[src/rtl/arb_grant_mux_pkg.sv]
// Shared arbiter definitions: default source count / payload width and the
// helpers that size the id field and a buffered payload entry.
package arb_grant_mux_pkg;

    localparam int ARB_REQ_NUM_DEF = 8;
    localparam int ARB_DATA_WD_DEF = 32;

    // Width of a source index; a single source still needs a 1-bit id port.
    function automatic int arb_id_wd(input int req_num);
        return (req_num > 1) ? $clog2(req_num) : 1;
    endfunction

    // One buffered entry is {id, payload}.
    function automatic int arb_entry_wd(input int data_wd, input int id_wd);
        return data_wd + id_wd;
    endfunction

endpackage

[src/rtl/arb_skid_buf2.sv]
// Two-entry in-order buffer. Slot 0 is always the head; slot 1 holds the
// second entry. Vacated slots are cleared so an empty buffer presents zeros.
module arb_skid_buf2
    import arb_grant_mux_pkg::*;
#(
    parameter int DATA_WD = ARB_DATA_WD_DEF,
    parameter int ID_WD   = arb_id_wd(ARB_REQ_NUM_DEF)
) (
    input  logic               clk,
    input  logic               rst_n,
    input  logic               push_i,
    input  logic [DATA_WD-1:0] data_i,
    input  logic [ID_WD-1:0]   id_i,
    input  logic               pop_i,
    output logic [DATA_WD-1:0] head_data_o,
    output logic [ID_WD-1:0]   head_id_o,
    output logic [1:0]         count_o
);

    localparam int ENTRY_WD = arb_entry_wd(DATA_WD, ID_WD);

    logic [ENTRY_WD-1:0] slot0_q, slot0_d;
    logic [ENTRY_WD-1:0] slot1_q, slot1_d;
    logic [1:0]          count_q, count_d;
    logic [ENTRY_WD-1:0] entry_in;
    logic                pop_eff;
    logic                push_eff;

    assign entry_in = {id_i, data_i};
    // Ignore pops from empty and pushes into a full buffer that is not draining.
    assign pop_eff  = pop_i & (count_q != 2'd0);
    assign push_eff = push_i & ((count_q != 2'd2) | pop_eff);

    // Next-state: shift on pop, append at the first free slot on push.
    always_comb begin
        slot0_d = slot0_q;
        slot1_d = slot1_q;
        count_d = count_q;
        case ({push_eff, pop_eff})
            2'b10: begin
                if (count_q == 2'd0) slot0_d = entry_in;
                else                 slot1_d = entry_in;
                count_d = count_q + 2'd1;
            end
            2'b01: begin
                slot0_d = slot1_q;
                slot1_d = '0;
                count_d = count_q - 2'd1;
            end
            2'b11: begin
                if (count_q == 2'd1) begin
                    slot0_d = entry_in;
                end else begin
                    slot0_d = slot1_q;
                    slot1_d = entry_in;
                end
            end
            default: ;
        endcase
    end

    // Buffer state; asynchronous reset discards everything held.
    always_ff @(posedge clk or negedge rst_n) begin
        if (!rst_n) begin
            slot0_q <= '0;
            slot1_q <= '0;
            count_q <= 2'd0;
        end else begin
            slot0_q <= slot0_d;
            slot1_q <= slot1_d;
            count_q <= count_d;
        end
    end

    assign head_data_o = slot0_q[DATA_WD-1:0];
    assign head_id_o   = slot0_q[ENTRY_WD-1:DATA_WD];
    assign count_o     = count_q;

endmodule

[src/rtl/arb_grant_mux.sv]
// Grant-driven payload mux between N sources and one downstream port.
// Requests go to an external arbiter only while the output buffer has room;
// the one-hot grant that comes back selects the payload to buffer.
module arb_grant_mux
    import arb_grant_mux_pkg::*;
#(
    parameter int  REQ_NUM = ARB_REQ_NUM_DEF,
    parameter int  DATA_WD = ARB_DATA_WD_DEF,
    localparam int ID_WD   = arb_id_wd(REQ_NUM)
) (
    input  logic                       clk,
    input  logic                       rst_n,
    input  logic [REQ_NUM-1:0]         s_valid,
    input  logic [REQ_NUM*DATA_WD-1:0] s_data,
    output logic [REQ_NUM-1:0]         s_ready,
    output logic [REQ_NUM-1:0]         arb_reqs,
    input  logic [REQ_NUM-1:0]         arb_grants,
    output logic                       m_valid,
    output logic [DATA_WD-1:0]         m_data,
    output logic [ID_WD-1:0]           m_id,
    input  logic                       m_ready,
    output logic                       grant_err,
    output logic [15:0]                beat_cnt
);

    logic [1:0]         count;
    logic               can_accept;
    logic               grant_multi;
    logic               grant_invalid;
    logic               grant_none;
    logic               grant_bad;
    logic               push;
    logic               pop;
    logic [DATA_WD-1:0] push_data;
    logic [ID_WD-1:0]   push_id;
    logic [DATA_WD-1:0] data_terms [REQ_NUM];
    logic [ID_WD-1:0]   id_terms   [REQ_NUM];
    logic               grant_err_q, grant_err_d;
    logic [15:0]        beat_cnt_q, beat_cnt_d;

    // Only registered occupancy gates requests, so m_ready never reaches s_ready.
    assign can_accept = (count < 2'd2);
    assign arb_reqs   = can_accept ? s_valid : '0;

    // Grant sanity: more than one bit, a bit on an idle source, or nothing at all.
    assign grant_multi   = |(arb_grants & (arb_grants - REQ_NUM'(1)));
    assign grant_invalid = |(arb_grants & ~s_valid);
    assign grant_none    = ~|arb_grants & |arb_reqs;
    assign grant_bad     = can_accept & (grant_multi | grant_invalid | grant_none);

    // A bad grant blocks the whole cycle so no source sees an accept.
    assign s_ready = (can_accept & ~grant_bad) ? (arb_grants & s_valid) : '0;
    assign push    = |s_ready;
    assign pop     = m_valid & m_ready;

    // AND-OR select: s_ready is one-hot or zero, so masked terms just OR together.
    for (genvar gi = 0; gi < REQ_NUM; gi++) begin : g_sel
        assign data_terms[gi] = {DATA_WD{s_ready[gi]}} & s_data[gi*DATA_WD +: DATA_WD];
        assign id_terms[gi]   = s_ready[gi] ? ID_WD'(gi) : '0;
    end

    // OR-reduce the masked payload and id terms.
    always_comb begin
        push_data = '0;
        push_id   = '0;
        for (int i = 0; i < REQ_NUM; i++) begin
            push_data = push_data | data_terms[i];
            push_id   = push_id | id_terms[i];
        end
    end

    arb_skid_buf2 #(
        .DATA_WD (DATA_WD),
        .ID_WD   (ID_WD)
    ) u_buf (
        .clk         (clk),
        .rst_n       (rst_n),
        .push_i      (push),
        .data_i      (push_data),
        .id_i        (push_id),
        .pop_i       (pop),
        .head_data_o (m_data),
        .head_id_o   (m_id),
        .count_o     (count)
    );

    assign m_valid = (count != 2'd0);

    // Sticky error flag and saturating beat counter next-state.
    always_comb begin
        grant_err_d = grant_err_q | grant_bad;
        beat_cnt_d  = beat_cnt_q;
        if (pop && (beat_cnt_q != 16'hFFFF)) beat_cnt_d = beat_cnt_q + 16'd1;
    end

    // Status registers, cleared asynchronously.
    always_ff @(posedge clk or negedge rst_n) begin
        if (!rst_n) begin
            grant_err_q <= 1'b0;
            beat_cnt_q  <= 16'd0;
        end else begin
            grant_err_q <= grant_err_d;
            beat_cnt_q  <= beat_cnt_d;
        end
    end

    assign grant_err = grant_err_q;
    assign beat_cnt  = beat_cnt_q;

endmodule

[config.mk]
export PLATFORM = asap7
export DESIGN_NAME = arb_grant_mux
export DESIGN_NICKNAME = d
export VERILOG_FILES = /design/src/rtl/arb_grant_mux_pkg.sv /design/src/rtl/arb_skid_buf2.sv /design/src/rtl/arb_grant_mux.sv
export SDC_FILE = /design/constraint.sdc
export NUM_CORES = 1
export LEC_CHECK = 0
export BUFFER_PORTS_ARGS = -buffer_cell BUFx4_ASAP7_75t_R
export CAP_MARGIN = 20
export CORE_MARGIN = 3
export CORE_UTILIZATION = 50
export CORNER = BC
export DETAILED_ROUTE_END_ITERATION = 8
export HOLD_SLACK_MARGIN = 10.0
export PLACE_DENSITY = 0.84
export RECOVER_POWER = 100
export SLEW_MARGIN = 20
export SYNTH_ARGS = -nofsm -noshare
export SYNTH_HDL_FRONTEND = slang
export SYNTH_SLANG_ARGS = --single-unit
[constraint.sdc]
# times in ps, capacitances in fF
create_clock -name clk -period 775 [get_ports clk]
set_input_delay 38.75 -clock clk [delete_from_list [all_inputs] [get_ports clk]]
set_output_delay 38.75 -clock clk [all_outputs]
set_load 5 [all_outputs]
==> metrics.txt <==
outcome=finished clean; Leakage=between 70 and 80 nW; Starting DRT DRC Count=between 300 and 400; Clk pwr share=between 10% and 20%; Yosys reg bits=between 80 and 90; total length of routed wires=around 4000 um; Max Slew Vio Count=0; first-pass GRT wire length=around 5500 um; largest net degree at the start of global routing=90; router iterations before antenna repair=4; cts bufs inserted=9; Max Cap Viol=0; Area Overhead vs Synth=39.92%; sequential cell area=roughly 34 um2; post-synth top area share=35.19%; Initial Util=51.57%; IO Count=roughly 340; area leader, netlist=DFFASRHQNx1; sequential cell area fraction in the yosys report=35.19%; Filler Cell Count=1026; Clk pin slew, worst setup/hold paths=21 ps; Post-synth ARST share=100.0%; root buffer cell=BUFx4; hold path depth=4; CTS Hold Buffers Added=1; Yosys warning count=1; vias in the first global route=8578; Reg power frac=35.1%; DRC violations left=0; multi-input logic area=~54 um2; critical path data required time=810 ps; crit path launch type=flop; normalized max-slew margin=4.161%; worst slew pin tran=slightly above 300 ps; utilization after layout=72.16%; worst hold path type=in2reg; clk sink count=~90; TritonCTS clock tree=built; Global Route Usage Sum=about an eighth; Setup TNS=0 ps; Via density=~8; min Tclk post-route=485.8 ps; final antenna-violating net count=0; most frequent cells in the layout=BUFx4, DFFASRHQNx1, TIEHIx1; internal power=~550 uW; RD Place Congestion=approximately 0.63; post-CTS sizing=0; port bufs=343; RSZ-0062 raised after global routing=no; Die Area=393.9 um2; drt wl/cell=3.456 um; layout cell share with drive strength beyond 1=around 44%; most common cell after layout, fill and taps aside=BUFx4; H-tree depth=3; CP endpoint kind=flop; Final Hold Vio Count=0; ys flop type=DFFASRHQNx1; FMAX=2058 MHz; net switching power figure=366.7 uW; Die Y-Extent=between 15 and 20 um; Final Skew=approximately 4 ps; final setup fails=0; pwr dens=6870 mW/mm2; combinational power share=a little over half; later-pin clock latency in the skew report=~49 ps; die width=19.85 um; row count=50; Netlist cell types=39; Remaining Overflow, GRT=0; Peak supply drop=2.275 mV; Mapped Cells=around 670; NumNets Final=around 1300; Netlist Area Pre-Place=95.86 um2; CP arrival=520 ps; CTS Buffer Depth=2; Mean Syn Cell Area=roughly 0.14 um2; period utilization=a little over three fifths; DP HPWL=3348 um; crit-path max FO=37; Sw Ratio=about two fifths; total number of vias=approximately 9400; Reg2Reg Depth=6; critical path class=reg2reg; top cells by area, synth=DFFASRHQNx1, AOI22x1, AO22x1; Setup Buffers After CTS=0; total core area=~190 um2; n_diodes=0
power groups by stage:
stage / logic, mW / registers, mW / clock network [mW]
2_1_floorplan: 0.354 / 0.318 / 0
3_3_place_gp: 0.495 / 0.329 / 0
3_5_place_dp: 0.505 / 0.328 / 0
4_1_cts: 0.506 / 0.323 / 0.0943
5_1_grt: 0.526 / 0.327 / 0.0990
6_report: 0.504 / 0.323 / 0.0937
final cells by class:
type | count | area share (%)
tap | 100 | 2.174
multi-input combinational | 453 | 40.12
timing repair buffer | 349 | 26.52
inverter | 63 | 2.054
sequential | 89 | 25.15
clock inverter | 5 | 0.2826
tie | 89 | 2.902
clock buffer | 11 | 0.7935
path summary, 6_finish.rpt:
check | start | slack (ps) | to
worst max-delay path | u_buf.count_o[1]$_DFFE_PN0P_ | 289 | u_buf.slot1_q[33]$_DFFE_PN0P_
worst min-delay path | m_ready | 24 | u_buf.count_o[1]$_DFFE_PN0P_
worst max register to register | u_buf.count_o[1]$_DFFE_PN0P_ | 289 | u_buf.slot1_q[33]$_DFFE_PN0P_
worst min register to register | u_buf.slot1_q[34]$_DFFE_PN0P_ | 38 | u_buf.slot1_q[34]$_DFFE_PN0P_
max in group asynchronous | rst_n | 655 | beat_cnt[6]$_DFFE_PN0P_
min in group asynchronous | rst_n | 53 | u_buf.slot0_q[19]$_DFFE_PN0P_
kinds of logic after synthesis:
family                     after synthesis  share of synthesized area, %
AOI/OAI and AO/OA                      266                         35.71
xor gates and xnor gates                12                         2.099
adders and majority gates                1                        0.1369
buffers and inverters                  123                         8.532
DFF                                     89                         35.19
other                                    1                       0.04563
and+or+nand+nor                        174                         18.28
per-layer routing:
| metal | share of wire [%] | wire length, um | vias to the layer above | global-route usage [%] |
|---|---|---|---|---|
| M1 | - | - | 3235 | - |
| M2 | 26 | 1047 | 4859 | 21.12 |
| M3 | 39 | 1545 | 1056 | 19.53 |
| M4 | 23 | 933 | 273 | 10.98 |
| M5 | 12 | 479 | 6 | 7.477 |
| M6 | 0 | 0 | 2 | 0 |
| M7 | 0 | 0 | - | 0 |
synthesized netlist by cell type (all sizes together), types with 3 or more instances:
master	count
AND2	28
AND3	43
AND4	19
AO21	7
AO22	46
AO32	49
AOI21	37
AOI211	3
AOI22	52
AOI221	9
BUF	60
DFFASRHQN	89
INV	63
NAND2	13
NAND3	5
NOR2	10
NOR3	16
OA21	23
OA211	27
OA31	5
OAI21	6
OR2	5
OR3	14
OR4	18
OR5	3
XNOR2	11
critical path: stages (launching register included):
cell and delay (ps):
DFFASRHQNx1 71, NAND2x1 29, NAND2x1 28, XNOR2x2 31, AO21x1 81, NAND2x1 175, AO21x1 31
registers in the layout, summed over array words and instances, names as in the netlist:
signal	count
grant_err	1
u_buf.slot0_q	35
beat_cnt	16
u_buf.count_o	2
u_buf.slot1_q	35
per-stage QoR:
step / hold WS, ps / cells / instance area (um2) / power (mW) / worst slack, ps
CTS: 11.13 / 1157 / 134.2 / 0.9231 / 356.9
detailed placement: 38.03 / 1140 / 132.7 / 0.8325 / 337.7
floorplan: 21.85 / 754 / 99.71 / 0.6715 / 475.7
global route: 20.98 / 1159 / 134.1 / 0.9529 / 275.1
finish: 23.95 / 1159 / 134.1 / 0.9215 / 289.2
global placement: 37.27 / 1138 / 132.3 / 0.8247 / 277.5
Power figures use the tool's default switching activity.
